==> src/rtl/filter_mac_scheduler_if.sv <==
// Control bundle between the filter MAC scheduler and the UART/datapath side.
// Ticks and strobes are single-cycle pulses sampled on the rising clock edge; no back-pressure exists.
interface filter_mac_scheduler_if #(
    parameter int SEL_W = 3
);
    logic             rx_done_tick;
    logic             tx_done_tick;
    logic             clr_ovr;
    logic             en_shift;
    logic             clr_acc;
    logic             en_acc;
    logic [SEL_W-1:0] sel_tap;
    logic             en_out;
    logic             tx_start;
    logic             busy;
    logic             listo;
    logic             overrun;
    logic [2:0]       state;

    modport master (
        input  rx_done_tick, tx_done_tick, clr_ovr,
        output en_shift, clr_acc, en_acc, sel_tap, en_out, tx_start,
               busy, listo, overrun, state
    );

    modport slave (
        output rx_done_tick, tx_done_tick, clr_ovr,
        input  en_shift, clr_acc, en_acc, sel_tap, en_out, tx_start,
               busy, listo, overrun, state
    );
endinterface

==> src/rtl/filter_mac_scheduler.sv <==
// Sequences the shared multiply-accumulate datapath once per received sample:
// shift, clear, TAPS accumulate cycles, load output, transmit and wait for tx completion.
module filter_mac_scheduler #(
    parameter int TAPS  = 4,
    parameter int SEL_W = 3
) (
    input logic                    clk,
    input logic                    reset,
    filter_mac_scheduler_if.master bus
);
    typedef enum logic [2:0] {
        IDLE, SHIFT, CLEAR, MAC, LOAD, SEND, WAIT_TX, DONE
    } state_t;

    localparam logic [SEL_W-1:0] LAST_TAP = SEL_W'(TAPS - 1);

    state_t           state_q, state_d;
    logic [SEL_W-1:0] counter_q, counter_d;
    logic             overrun_q;
    logic             busy;

    always_ff @(posedge clk or negedge reset) begin
        if (!reset) begin
            state_q   <= IDLE;
            counter_q <= '0;
            overrun_q <= 1'b0;
        end else begin
            state_q   <= state_d;
            counter_q <= counter_d;
            // A new sample during a computation outranks a simultaneous clear.
            if (bus.rx_done_tick && busy)
                overrun_q <= 1'b1;
            else if (bus.clr_ovr)
                overrun_q <= 1'b0;
        end
    end

    always_comb begin
        state_d      = state_q;
        counter_d    = counter_q;
        busy         = 1'b1;
        bus.en_shift = 1'b0;
        bus.clr_acc  = 1'b0;
        bus.en_acc   = 1'b0;
        bus.en_out   = 1'b0;
        bus.tx_start = 1'b0;
        bus.listo    = 1'b0;
        case (state_q)
            IDLE: begin
                busy = 1'b0;
                if (bus.rx_done_tick) state_d = SHIFT;
            end
            SHIFT: begin
                bus.en_shift = 1'b1;
                state_d      = CLEAR;
            end
            CLEAR: begin
                bus.clr_acc = 1'b1;
                counter_d   = '0;
                state_d     = MAC;
            end
            MAC: begin
                bus.en_acc = 1'b1;
                // Counter returns to zero on exit so sel_tap idles at 0.
                if (counter_q == LAST_TAP) begin
                    counter_d = '0;
                    state_d   = LOAD;
                end else begin
                    counter_d = counter_q + SEL_W'(1);
                end
            end
            LOAD: begin
                bus.en_out = 1'b1;
                state_d    = SEND;
            end
            SEND: begin
                bus.tx_start = 1'b1;
                state_d      = WAIT_TX;
            end
            WAIT_TX: begin
                if (bus.tx_done_tick) state_d = DONE;
            end
            DONE: begin
                busy      = 1'b0;
                bus.listo = 1'b1;
                state_d   = bus.rx_done_tick ? SHIFT : IDLE;
            end
            default: state_d = IDLE;
        endcase
    end

    assign bus.busy    = busy;
    assign bus.sel_tap = counter_q;
    assign bus.overrun = overrun_q;
    assign bus.state   = state_q;
endmodule

==> src/flat_wrapper.sv <==
// flat-port wrapper written by rule: the top's interface ports become plain ports
module filter_mac_scheduler_flat 
#(
    parameter int TAPS  = 4,
    parameter int SEL_W = 3
)
  (clk, reset, bus_rx_done_tick, bus_tx_done_tick, bus_clr_ovr, bus_en_shift, bus_clr_acc, bus_en_acc, bus_sel_tap, bus_en_out, bus_tx_start, bus_busy, bus_listo, bus_overrun, bus_state);
  filter_mac_scheduler_if #(.SEL_W(SEL_W)) bus_i ();
  input logic clk;
  input logic reset;
  input wire logic [$bits(bus_i.rx_done_tick)-1:0] bus_rx_done_tick;
  input wire logic [$bits(bus_i.tx_done_tick)-1:0] bus_tx_done_tick;
  input wire logic [$bits(bus_i.clr_ovr)-1:0] bus_clr_ovr;
  output wire logic [$bits(bus_i.en_shift)-1:0] bus_en_shift;
  output wire logic [$bits(bus_i.clr_acc)-1:0] bus_clr_acc;
  output wire logic [$bits(bus_i.en_acc)-1:0] bus_en_acc;
  output wire logic [$bits(bus_i.sel_tap)-1:0] bus_sel_tap;
  output wire logic [$bits(bus_i.en_out)-1:0] bus_en_out;
  output wire logic [$bits(bus_i.tx_start)-1:0] bus_tx_start;
  output wire logic [$bits(bus_i.busy)-1:0] bus_busy;
  output wire logic [$bits(bus_i.listo)-1:0] bus_listo;
  output wire logic [$bits(bus_i.overrun)-1:0] bus_overrun;
  output wire logic [$bits(bus_i.state)-1:0] bus_state;
  assign bus_i.rx_done_tick = bus_rx_done_tick;
  assign bus_i.tx_done_tick = bus_tx_done_tick;
  assign bus_i.clr_ovr = bus_clr_ovr;
  assign bus_en_shift = bus_i.en_shift;
  assign bus_clr_acc = bus_i.clr_acc;
  assign bus_en_acc = bus_i.en_acc;
  assign bus_sel_tap = bus_i.sel_tap;
  assign bus_en_out = bus_i.en_out;
  assign bus_tx_start = bus_i.tx_start;
  assign bus_busy = bus_i.busy;
  assign bus_listo = bus_i.listo;
  assign bus_overrun = bus_i.overrun;
  assign bus_state = bus_i.state;
  filter_mac_scheduler #(.TAPS(TAPS), .SEL_W(SEL_W)) u_core (.clk(clk), .reset(reset), .bus(bus_i));
endmodule
==> config.mk <==
export PLATFORM = asap7
export DESIGN_NAME = filter_mac_scheduler_flat
export DESIGN_NICKNAME = d
export VERILOG_FILES = /design/src/rtl/filter_mac_scheduler_if.sv /design/src/rtl/filter_mac_scheduler.sv /design/src/flat_wrapper.sv
export SDC_FILE = /design/constraint.sdc
export NUM_CORES = 1
export LEC_CHECK = 0
export BUFFER_PORTS_ARGS = -buffer_cell BUFx2_ASAP7_75t_R
export CORE_AREA = 0.8 0.8 4.9 5.1
export CORNER = TC
export DETAILED_ROUTE_END_ITERATION = 10
export DIE_AREA = 0 0 5.7 5.9
export GPL_ROUTABILITY_DRIVEN = 1
export GPL_TIMING_DRIVEN = 0
export HOLD_SLACK_MARGIN = 10.0
export PLACE_DENSITY = 0.64
export SYNTH_ARGS = -nofsm -noshare
export SYNTH_HDL_FRONTEND = slang
export SYNTH_SLANG_ARGS = --single-unit
==> constraint.sdc <==
# times in ps, capacitances in fF
create_clock -name clk -period 450 [get_ports clk]
set_input_delay 0 -clock clk [delete_from_list [all_inputs] [get_ports clk]]
set_output_delay 0 -clock clk [all_outputs]
set_load 0.5 [all_outputs]
==> flow_metrics.env, run 1 <==
export IMPL_outcome="complete, no violations"
export IMPL_crit_slowest_cell="DFFASRHQNx1"
export IMPL_required_ps=450
export IMPL_worstHoldStart="bus_clr_ovr"
export IMPL_min_to="u_core.bus.overrun$_DFFE_PN0P_"
export IMPL_post_route_util_pct=60.36
export IMPL_cts_path_max_buffers=2
export IMPL_gr_total_overflow=0
export IMPL_critPathTopFamily="flip-flops"
export IMPL_synth_comb_area_leader="simple AND/OR/NAND/NOR gates"
export IMPL_layout_setup_ws_ps=238.8
export IMPL_grt_max_degree=11
export IMPL_p_leak_nw=7.227
export IMPL_die_w_um=5.700
export IMPL_ctsRootBufferMaster="BUFx2"
export IMPL_numPortBuffers=18
export IMPL_path_cells="BUFx3 -> AND3x1 -> NOR2x2 -> BUFx2"
export IMPL_ff2ff_setup_slack_ps=247
export IMPL_core_um2=16.40
export IMPL_yosysWarnings=1
export IMPL_worst_setup_path_end_kind="output pin"
export IMPL_synth_compound_area_share_pct=17.29
export IMPL_hold_viol=0
export IMPL_ys_flop_type="DFFASRHQNx1"
export IMPL_grt_pass1_vias=550
export IMPL_synth_cell_types=24
export IMPL_yosys_top_cells_area="DFFASRHQNx1 (40%), AND3x1 (6.7%), BUFx6f (4.4%)"
export IMPL_placed_area_um2=9.025
export IMPL_wl_per_cell_um=1.095
export IMPL_finalSetupViolCount=0
export IMPL_maxCapViolCount=0
export IMPL_synth_xor_area_share_pct=2.661
export IMPL_ys_seq_elements=7
export IMPL_worst_path_largest_cell_delay_ps=73
export IMPL_clk_pin_slew_ps=15
export IMPL_cts_buffers=3
export IMPL_ys_async_sr_fraction_pct=100.0
export IMPL_first_iter_violations=10
export IMPL_place_hpwl_um=94.60
export IMPL_syn2layout_area_growth_pct=50.54
export IMPL_nNetsFinal=92
export IMPL_io_pin_count=19
export IMPL_initial_utilization_pct=40.09
export IMPL_layout_common_cells="BUFx2 (30), DFFASRHQNx1 (7), TIEHIx1 (7)"
export IMPL_cts_tree="done"
export IMPL_clock_sinks=7
export IMPL_synthesis_area_um2=6.576
export IMPL_hold_path_depth=5
export IMPL_r2r_end="u_core.bus.overrun$_DFFE_PN0P_"
export IMPL_rsz0062_at_grt="false"
export IMPL_post_synth_cell_area_avg_um2=0.1315
export IMPL_relSlewSlack_pct=84.45
export IMPL_seq_area_frac_synth_pct=40.35
export IMPL_synth_simple_area_share_pct=25.50
export IMPL_worst_hold_path_type="in -> reg"
export IMPL_drc=0
export IMPL_core_rowCount=15
export IMPL_timing_fmax_mhz=4734
export IMPL_postCtsSetupBuffers=0
export IMPL_cp_data_arrival_time_ps=211
export IMPL_r2r_start="u_core.bus.state[0]$_DFFE_PN0P_"
export IMPL_skew_ps=1.774
export IMPL_yosysTopAreaCell="DFFASRHQNx1"
export IMPL_fin_tns_setup_ps=0
export IMPL_final_common_cell="BUFx2"
export IMPL_crit_buf_inv=2
export IMPL_fin_area_um2=9.900
export IMPL_grt_pass1_wl_um=214
export IMPL_maxSlewViolCount=0
export IMPL_place_gp_congestion=0.5263
export IMPL_cp_max_fo=10
export IMPL_vias=564
export IMPL_die_h_um=5.900
export IMPL_antenna_left=0
export IMPL_start_kind="register"
export IMPL_cellPowerDensity_mw_per_mm2=13480
export IMPL_via_per_inst=4.862
export IMPL_htreeDepth=1
export IMPL_tightest_slew_ps=49.76
export IMPL_fin_crit_ps=211.2
export IMPL_dp_slack_ps=251.3
export IMPL_path_class="reg -> out"
export IMPL_firstDrtPassIters=2
export IMPL_synth_top_area_share_pct=40.35
export IMPL_reg2reg_depth=5
export IMPL_syn_inst=50
export IMPL_fin_crit_sh_pct=46.94
export IMPL_ir_worst_vdd_mv=3.254
export IMPL_fin_cells=116
export IMPL_die_area_um2=33.63
export IMPL_clock_latency_ps=37
export IMPL_wl_um=127
export IMPL_layout_drive_gt1_share_pct=53.49
export IMPL_cts_resized=0
export IMPL_synthAdderAreaFrac_pct=0
export IMPL_fillers=97
export IMPL_dp_cells=104
export IMPL_antenna_cells=0
export IMPL_track_usage_pct=5.067
-- kinds of logic after synthesis --
| logic type | after synthesis |
|---|---|
| DFF | 7 |
| other | 1 |
| and+or+nand+nor | 18 |
| buffers and inverters | 13 |
| xor gates and xnor gates | 1 |
| AOI/OAI and AO/OA | 10 |
-- final cells by class --
class	count	area, µm²	area share [%]
buffer	3	0.3791	3.829
clock buffer	4	0.2916	2.946
inverter	10	0.5103	5.155
multi-input combinational	29	2.989	30.19
sequential	7	2.654	26.80
tap	30	0.8748	8.837
tie	7	0.3062	3.093
timing repair buffer	26	1.895	19.15
-- through the flow --
stage | hold slack [ps] | power (mW)
2_1_floorplan | -21.16 | 0.09515
3_3_place_gp | -0.6464 | 0.1166
3_5_place_dp | -0.8374 | 0.1166
4_1_cts | 19.15 | 0.1343
5_1_grt | 18.49 | 0.1401
6_report | 19.65 | 0.1335
-- sequential cells by signal, indices dropped and copies added, names as in the netlist --
signal,count
u_core.bus.overrun,1
u_core.bus.sel_tap,3
u_core.bus.state,3
-- worst register-to-register path, delay by kind of cell (launching register included) --
family                 cells  stage delay [ps]
buffers and inverters      2               53
AND/OR/NAND/NOR            2               47
flip-flops                 1               73
AO/OA/AOI/OAI              1               26
-- Yosys cell counts, types with 2 or more instances --
library cell / n
DFFASRHQNx1: 7
INVx1: 6
AND3x1: 5
INVx2: 3
NOR2x1: 3
AND2x2: 2
AO21x1: 2
BUFx6f: 2
NAND2x1: 2
OA21x2: 2
OAI21x1: 2
OR3x1: 2
-- repair_timing --
action / in CTS / in global routing
setup endpoints to repair: 0 / 0
hold buffers: 8 / 0
endpoints found under the hold margin: 8 / 0
-- per-layer routing --
metal  wire length (µm)  global-route usage (%)
M3                   60                   8.777
M6                    0                       0
M4                   10                   1.847
M5                   10                   4.599
M2                   46                   10.07
M7                    0                       0
-- worst max path at each step --
stage	from	endpoint	slack, ps	cells after the start
detailed placement	u_core.bus.state[1]$_DFFE_PN0P_	u_core.bus.state[1]$_DFFE_PN0P_	251	5
CTS	u_core.bus.state[0]$_DFFE_PN0P_	bus_busy	238	4
global placement	u_core.bus.state[0]$_DFFE_PN0P_	u_core.bus.sel_tap[1]$_DFFE_PN0P_	253	3
finish	u_core.bus.state[0]$_DFFE_PN0P_	bus_busy	239	4
floorplan	u_core.bus.state[1]$_DFFE_PN0P_	u_core.bus.state[1]$_DFFE_PN0P_	260	5
global route	u_core.bus.state[0]$_DFFE_PN0P_	bus_busy	232	4
-- power breakdown --
| part | switching [mW] | leakage (nW) | internal [mW] |
|---|---|---|---|
| clock network | 0.00684 | 0.273 | 0.00894 |
| registers | 0.00722 | 1.17 | 0.0273 |
| logic | 0.0388 | 5.78 | 0.0444 |
No activity file was read; power rests on OpenSTA's default activity.
==> inputs of run 2 (changes only) <==
==> constraint.sdc (replaced) <==
# times in ps, capacitances in fF
create_clock -name clk -period 200 [get_ports clk]
set_input_delay 0 -clock clk [delete_from_list [all_inputs] [get_ports clk]]
set_output_delay 0 -clock clk [all_outputs]
set_load 0.5 [all_outputs]
==> run 2 against run 1 <==
Compared with the run above: design area increased by 5.7%; register-to-register slack got worse by 240 ps; clock power increased by 120%; flip-flop and latch count unchanged; largest power group unchanged; sequential power increased by 120%; largest cell class unchanged; critical path depth increased by 1; global-route usage about the same; clock-buffer cell count unchanged; combinational power increased to 2.6 times the previous value; sequential share of layout area decreased by 1.5 points.
==> flow_metrics.env, run 2 (synthesized netlist as in run 1, its figures left out) <==
export IMPL_grtUsagem3_pct=8.777
export IMPL_core_um2=16.40
export IMPL_htreeDepth=1
export IMPL_syn2layout_area_growth_pct=59.19
export IMPL_timing_hold_ws_ps=19.43
export IMPL_grt_busiest_layer="M2"
export IMPL_worstHoldStart="bus_clr_ovr"
export IMPL_track_usage_pct=5.089
export IMPL_p_leak_nw=8.005
export IMPL_crit_slowest_cell="DFFASRHQNx1"
export IMPL_wl_per_cell_um=1.091
export IMPL_finalSetupViolCount=0
export IMPL_via_per_inst=4.818
export IMPL_vias=583
export IMPL_place_hpwl_um=94.60
export IMPL_drc=0
export IMPL_tightest_slew_ps=48.71
export IMPL_fin_crit_ps=197.5
export IMPL_io_pin_count=19
export IMPL_hold_viol=0
export IMPL_fin_crit_sh_pct=98.75
export IMPL_cellPowerDensity_mw_per_mm2=31550
export IMPL_die_h_um=5.900
export IMPL_r2r_end="u_core.bus.state[1]$_DFFE_PN0P_"
export IMPL_clock_latency_ps=37
export IMPL_reg2reg_depth=5
export IMPL_required_ps=219
export IMPL_path_class="reg -> reg"
export IMPL_wl_um=132
export IMPL_ir_worst_vdd_mv=7.894
export IMPL_endpoint="u_core.bus.state[1]$_DFFE_PN0P_"
export IMPL_grt_use_m4_pct=1.847
export IMPL_wl_m4_um=11
export IMPL_rsz0062_at_grt="true"
export IMPL_start_kind="register"
export IMPL_fillers=109
export IMPL_maxSlewViolCount=0
export IMPL_wl_m3_um=65
export IMPL_timing_fmax_mhz=5063
export IMPL_antenna_left=0
export IMPL_dp_cells=104
export IMPL_die_area_um2=33.63
export IMPL_nNetsFinal=97
export IMPL_grt_max_degree=11
export IMPL_worst_setup_path_end_kind="register"
export IMPL_initial_utilization_pct=40.09
export IMPL_path_cells="BUFx3 -> NOR2x2 -> AND2x2 -> AO21x1 -> XNOR2x1"
export IMPL_m2_length_um=45
export IMPL_crit_path_start="u_core.bus.state[0]$_DFFE_PN0P_"
export IMPL_layout_common_cells="BUFx2 (29), DFFASRHQNx1 (7), TIEHIx1 (7)"
export IMPL_ctsRootBufferMaster="BUFx2"
export IMPL_cts_path_max_buffers=2
export IMPL_grt_pass1_wl_um=215
export IMPL_worst_path_largest_cell_delay_ps=69
export IMPL_cp_data_arrival_time_ps=216
export IMPL_place_gp_congestion=0.5263
export IMPL_clk_pin_slew_ps=15
export IMPL_skew_ps=1.988
export IMPL_outcome="complete, no violations"
export IMPL_cts_buffers=3
export IMPL_cts_tree="done"
export IMPL_relSlewSlack_pct=84.78
export IMPL_fin_total_pwr_mw=0.3303
export IMPL_core_rowCount=15
export IMPL_cp_max_fo=3
export IMPL_r2r_start="u_core.bus.state[0]$_DFFE_PN0P_"
export IMPL_first_iter_violations=21
export IMPL_firstDrtPassIters=2
export IMPL_grt_pass1_vias=552
export IMPL_numPortBuffers=18
export IMPL_die_w_um=5.700
export IMPL_ff2ff_setup_slack_ps=3
export IMPL_m2_usage_pct=10.18
export IMPL_final_common_cell="BUFx2"
export IMPL_layout_drive_gt1_share_pct=57.14
export IMPL_fin_cells=121
export IMPL_maxCapViolCount=0
export IMPL_gr_total_overflow=0
export IMPL_worst_hold_path_type="in -> reg"
export IMPL_clock_sinks=7
export IMPL_antenna_cells=0
==> run 2: what timing repair did <==
| action | in CTS | in global routing |
|---|---|---|
| hold endpoints to repair | 8 | 0 |
| setup buffers | 1 | 4 |
| setup endpoints to repair | 1 | 3 |
| cloned | 0 | 0 |
| gates resized for setup | 0 | 3 |
| hold buffers | 8 | 0 |
==> run 2: worst min path at each step <==
stage | end | cells after the start | slack [ps]
2_1_floorplan | u_core.bus.overrun$_DFFE_PN0P_ | 0 | -21
3_3_place_gp | u_core.bus.sel_tap[0]$_DFFE_PN0P_ | 1 | -0.6
3_5_place_dp | u_core.bus.sel_tap[2]$_DFFE_PN0P_ | 1 | -0.8
4_1_cts | u_core.bus.overrun$_DFFE_PN0P_ | 5 | 19
5_1_grt | u_core.bus.overrun$_DFFE_PN0P_ | 5 | 18
6_report | u_core.bus.overrun$_DFFE_PN0P_ | 5 | 19
==> run 2: per-layer routing <==
layer | vias up | share of wire, %
M4 | 16 | 8.3
M7 | - | 0
M2 | 305 | 34
M5 | 0 | 7.6
M3 | 29 | 49
M1 | 233 | -
M6 | 0 | 0
==> run 2: critical path, delay by kind of cell (launching register included) <==
| kind | cells | cell delay, ps |
|---|---|---|
| flip-flops | 1 | 69 |
| AND/OR/NAND/NOR | 2 | 34 |
| buffers and inverters | 1 | 30 |
| XOR/XNOR | 1 | 22 |
| AO/OA/AOI/OAI | 1 | 22 |
==> run 2: report_power, final <==
part | total, mW | leakage (nW) | switching [mW] | internal, mW
clock network | 0.0355 | 0.273 | 0.0154 | 0.0201
registers | 0.0761 | 1.17 | 0.0148 | 0.0614
logic | 0.219 | 6.56 | 0.0967 | 0.122
total | 0.330 | 8.00 | 0.127 | 0.203
==> run 2: area by class of cell <==
cell class | instances | area (µm²) | share of cell area, %
tie | 7 | 0.3062 | 2.925
sequential | 7 | 2.654 | 25.35
buffer | 3 | 0.4374 | 4.178
clock buffer | 4 | 0.2916 | 2.786
multi-input combinational | 29 | 3.047 | 29.11
timing repair buffer | 31 | 2.347 | 22.42
tap | 30 | 0.8748 | 8.357
inverter | 10 | 0.5103 | 4.875
==> run 2: per-stage QoR <==
stage	area (µm²)	TNS, ps	setup slack, ps	utilization (%)
6_report	10.47	0	2.504	63.82
5_1_grt	10.47	-11.54	-3.620	63.82
4_1_cts	9.987	0	1.401	60.89
3_5_place_dp	9.025	0	1.329	55.02
2_1_floorplan	6.838	0	9.839	-
3_3_place_gp	9.025	0	2.973	55.02
==> inputs of run 3 (changes only) <==
--- a/config.mk
+++ b/config.mk
@@ -5,15 +5,16 @@
 export SDC_FILE = /design/constraint.sdc
 export NUM_CORES = 1
 export LEC_CHECK = 0
-export BUFFER_PORTS_ARGS = -buffer_cell BUFx2_ASAP7_75t_R
 export CORE_AREA = 0.8 0.8 4.9 5.1
 export CORNER = TC
+export CTS_CLUSTER_SIZE = 20
 export DETAILED_ROUTE_END_ITERATION = 10
 export DIE_AREA = 0 0 5.7 5.9
+export DONT_BUFFER_PORTS = 1
 export GPL_ROUTABILITY_DRIVEN = 1
 export GPL_TIMING_DRIVEN = 0
 export HOLD_SLACK_MARGIN = 10.0
-export PLACE_DENSITY = 0.64
+export PLACE_DENSITY = 0.54
 export SYNTH_ARGS = -nofsm -noshare
 export SYNTH_HDL_FRONTEND = slang
 export SYNTH_SLANG_ARGS = --single-unit
==> run 3 against run 2 <==
Compared with the run above: largest cell class unchanged; largest power group unchanged; die area is the same; register-to-register slack gained 4 ps; sequential share of layout area grew 4.3 points; final cell count shrank 16%; core utilization shrank 9.2 points; flip-flop and latch count is the same.
==> flow_metrics.env, run 3 (synthesized netlist as in run 1, its figures left out) <==
export IMPL_fin_crit_ps=193.1
export IMPL_die_area_um2=33.63
export IMPL_ir_worst_vdd_mv=6.980
export IMPL_die_w_um=5.700
export IMPL_fin_tns_setup_ps=0
export IMPL_syn2layout_area_growth_pct=36.13
export IMPL_cts_tree="done"
export IMPL_htreeDepth=1
export IMPL_r2r_end="u_core.bus.state[0]$_DFFE_PN0P_"
export IMPL_endpoint="u_core.bus.state[0]$_DFFE_PN0P_"
export IMPL_final_common_cell="BUFx2"
export IMPL_relSlewSlack_pct=82.72
export IMPL_nNetsFinal=78
export IMPL_rsz0062_at_grt="false"
export IMPL_fin_total_pwr_mw=0.2751
export IMPL_worst_hold_path_type="in -> reg"
export IMPL_clk_pin_slew_ps=14
export IMPL_fin_cells=102
export IMPL_grt_pass1_wl_um=216
export IMPL_fillers=105
export IMPL_switching_share_pct=41.05
export IMPL_drc=0
export IMPL_path_class="reg -> reg"
export IMPL_layout_drive_gt1_share_pct=44.44
export IMPL_switchingPower_mw=0.1129
export IMPL_path_cells="BUFx6f -> OR2x2 -> AO21x1 -> OA211x2"
export IMPL_m2_length_um=43
export IMPL_maxSlewViolCount=0
export IMPL_clock_latency_ps=37
export IMPL_dp_cells=86
export IMPL_p_leak_nw=6.023
export IMPL_vias=525
export IMPL_skew_ps=2.410
export IMPL_r2r_start="u_core.bus.state[0]$_DFFE_PN0P_"
export IMPL_cts_buffers=3
export IMPL_finalSetupViolCount=0
export IMPL_timing_hold_ws_ps=15.79
export IMPL_layout_common_cells="BUFx2 (15), DFFASRHQNx1 (7), TIEHIx1 (7)"
export IMPL_pwr_share_seq_pct=28.4
export IMPL_ctsRootBufferMaster="BUFx2"
export IMPL_wl_m4_um=21
export IMPL_cp_data_arrival_time_ps=225
export IMPL_antenna_left=0
export IMPL_place_hpwl_um=92.40
export IMPL_fin_crit_sh_pct=96.57
export IMPL_core_um2=16.40
export IMPL_clock_sinks=7
export IMPL_die_h_um=5.900
export IMPL_cp_max_fo=10
export IMPL_start_kind="register"
export IMPL_crit_slowest_cell="DFFASRHQNx1"
export IMPL_grt_pass1_vias=514
export IMPL_tightest_slew_ps=55.30
export IMPL_power_frac_comb_pct=58.7
export IMPL_wl_per_cell_um=1.235
export IMPL_place_gp_congestion=0.5166
export IMPL_required_ps=232
export IMPL_initial_utilization_pct=40.09
export IMPL_wl_m3_um=54
export IMPL_wl_um=126
export IMPL_outcome="complete, no violations"
export IMPL_worst_path_largest_cell_delay_ps=78
export IMPL_pwr_share_clk_pct=12.8
export IMPL_core_rowCount=15
export IMPL_hold_viol=0
export IMPL_maxCapViolCount=0
export IMPL_io_pin_count=19
export IMPL_reg2reg_depth=4
export IMPL_track_usage_pct=5.136
export IMPL_grt_max_degree=11
export IMPL_antenna_cells=0
export IMPL_cts_path_max_buffers=2
export IMPL_ff2ff_setup_slack_ps=7
export IMPL_numPortBuffers=0
export IMPL_timing_fmax_mhz=5178
export IMPL_gr_total_overflow=0
export IMPL_worst_setup_path_end_kind="register"
export IMPL_cellPowerDensity_mw_per_mm2=30730
export IMPL_via_per_inst=5.147
export IMPL_first_iter_violations=2
export IMPL_internal_power_mw=0.1621
export IMPL_firstDrtPassIters=2
export IMPL_crit_path_start="u_core.bus.state[0]$_DFFE_PN0P_"
run 3: cell types whose count changed in the layout (fill, tap and decap cells not counted), sizes merged:
| cell | change |
|---|---|
| BUF | -19 |
run 3: routing by layer:
layer | global-route usage, % | vias to the layer above | share of wire, %
M7 | 0 | - | 0
M5 | 3.548 | 0 | 5.6
M6 | 0 | 0 | 0
M1 | - | 195 | -
M4 | 3.448 | 8 | 17
M3 | 8.383 | 44 | 43
M2 | 10.32 | 278 | 34
run 3: worst max-delay path: cells and delay by family (launching register included):
| kind | cells | cell delay (ps) |
|---|---|---|
| buffers and inverters | 1 | 32 |
| AOI/OAI and AO/OA | 2 | 53 |
| DFF | 1 | 78 |
| and+or+nand+nor | 1 | 24 |
run 3: power by group through the flow:
stage	registers, mW	clock network, mW	logic, mW
4_1_cts	0.0777	0.0358	0.154
6_report	0.0782	0.0353	0.162
3_5_place_dp	0.0786	0	0.150
5_1_grt	0.0793	0.0377	0.171
2_1_floorplan	0.0763	0	0.138
3_3_place_gp	0.0786	0	0.150
run 3: repair_timing:
action | in CTS | in global routing
setup buffers | 0 | 1
gates resized for setup | 0 | 1
setup endpoints to repair | 0 | 2
hold buffers | 11 | 0
endpoints found under the hold margin | 9 | 0
run 3: worst min-delay path by stage:
stage | start | endpoint | slack [ps] | depth (start not counted)
floorplan | reset | u_core.bus.overrun$_DFFE_PN0P_ | -21 | 0
global placement | reset | u_core.bus.sel_tap[0]$_DFFE_PN0P_ | -21 | 0
detailed placement | reset | u_core.bus.sel_tap[0]$_DFFE_PN0P_ | -21 | 0
CTS | bus_tx_done_tick | u_core.bus.state[0]$_DFFE_PN0P_ | 15 | 3
global route | bus_tx_done_tick | u_core.bus.state[0]$_DFFE_PN0P_ | 14 | 3
finish | bus_tx_done_tick | u_core.bus.state[0]$_DFFE_PN0P_ | 16 | 3
run 3: through the flow:
step	area (µm²)	worst slack [ps]	utilization [%]
floorplan	6.838	9.839	-
global placement	7.713	1.922	47.02
detailed placement	7.713	2.280	47.02
CTS	8.806	2.789	53.69
global route	8.952	1.221	54.58
finish	8.952	6.859	54.58
run 3: area by class of cell:
class                           instances  area [µm²]  area share [%]
Timing Repair Buffer                   12      0.8894           9.935
Clock buffer                            4      0.2916           3.257
Multi-Input combinational cell         29       2.989           33.39
Tie cell                                7      0.3062           3.420
Inverter                               10      0.5103           5.700
Buffer                                  3      0.4374           4.886
Sequential cell                         7       2.654           29.64
Tap cell                               30      0.8748           9.772
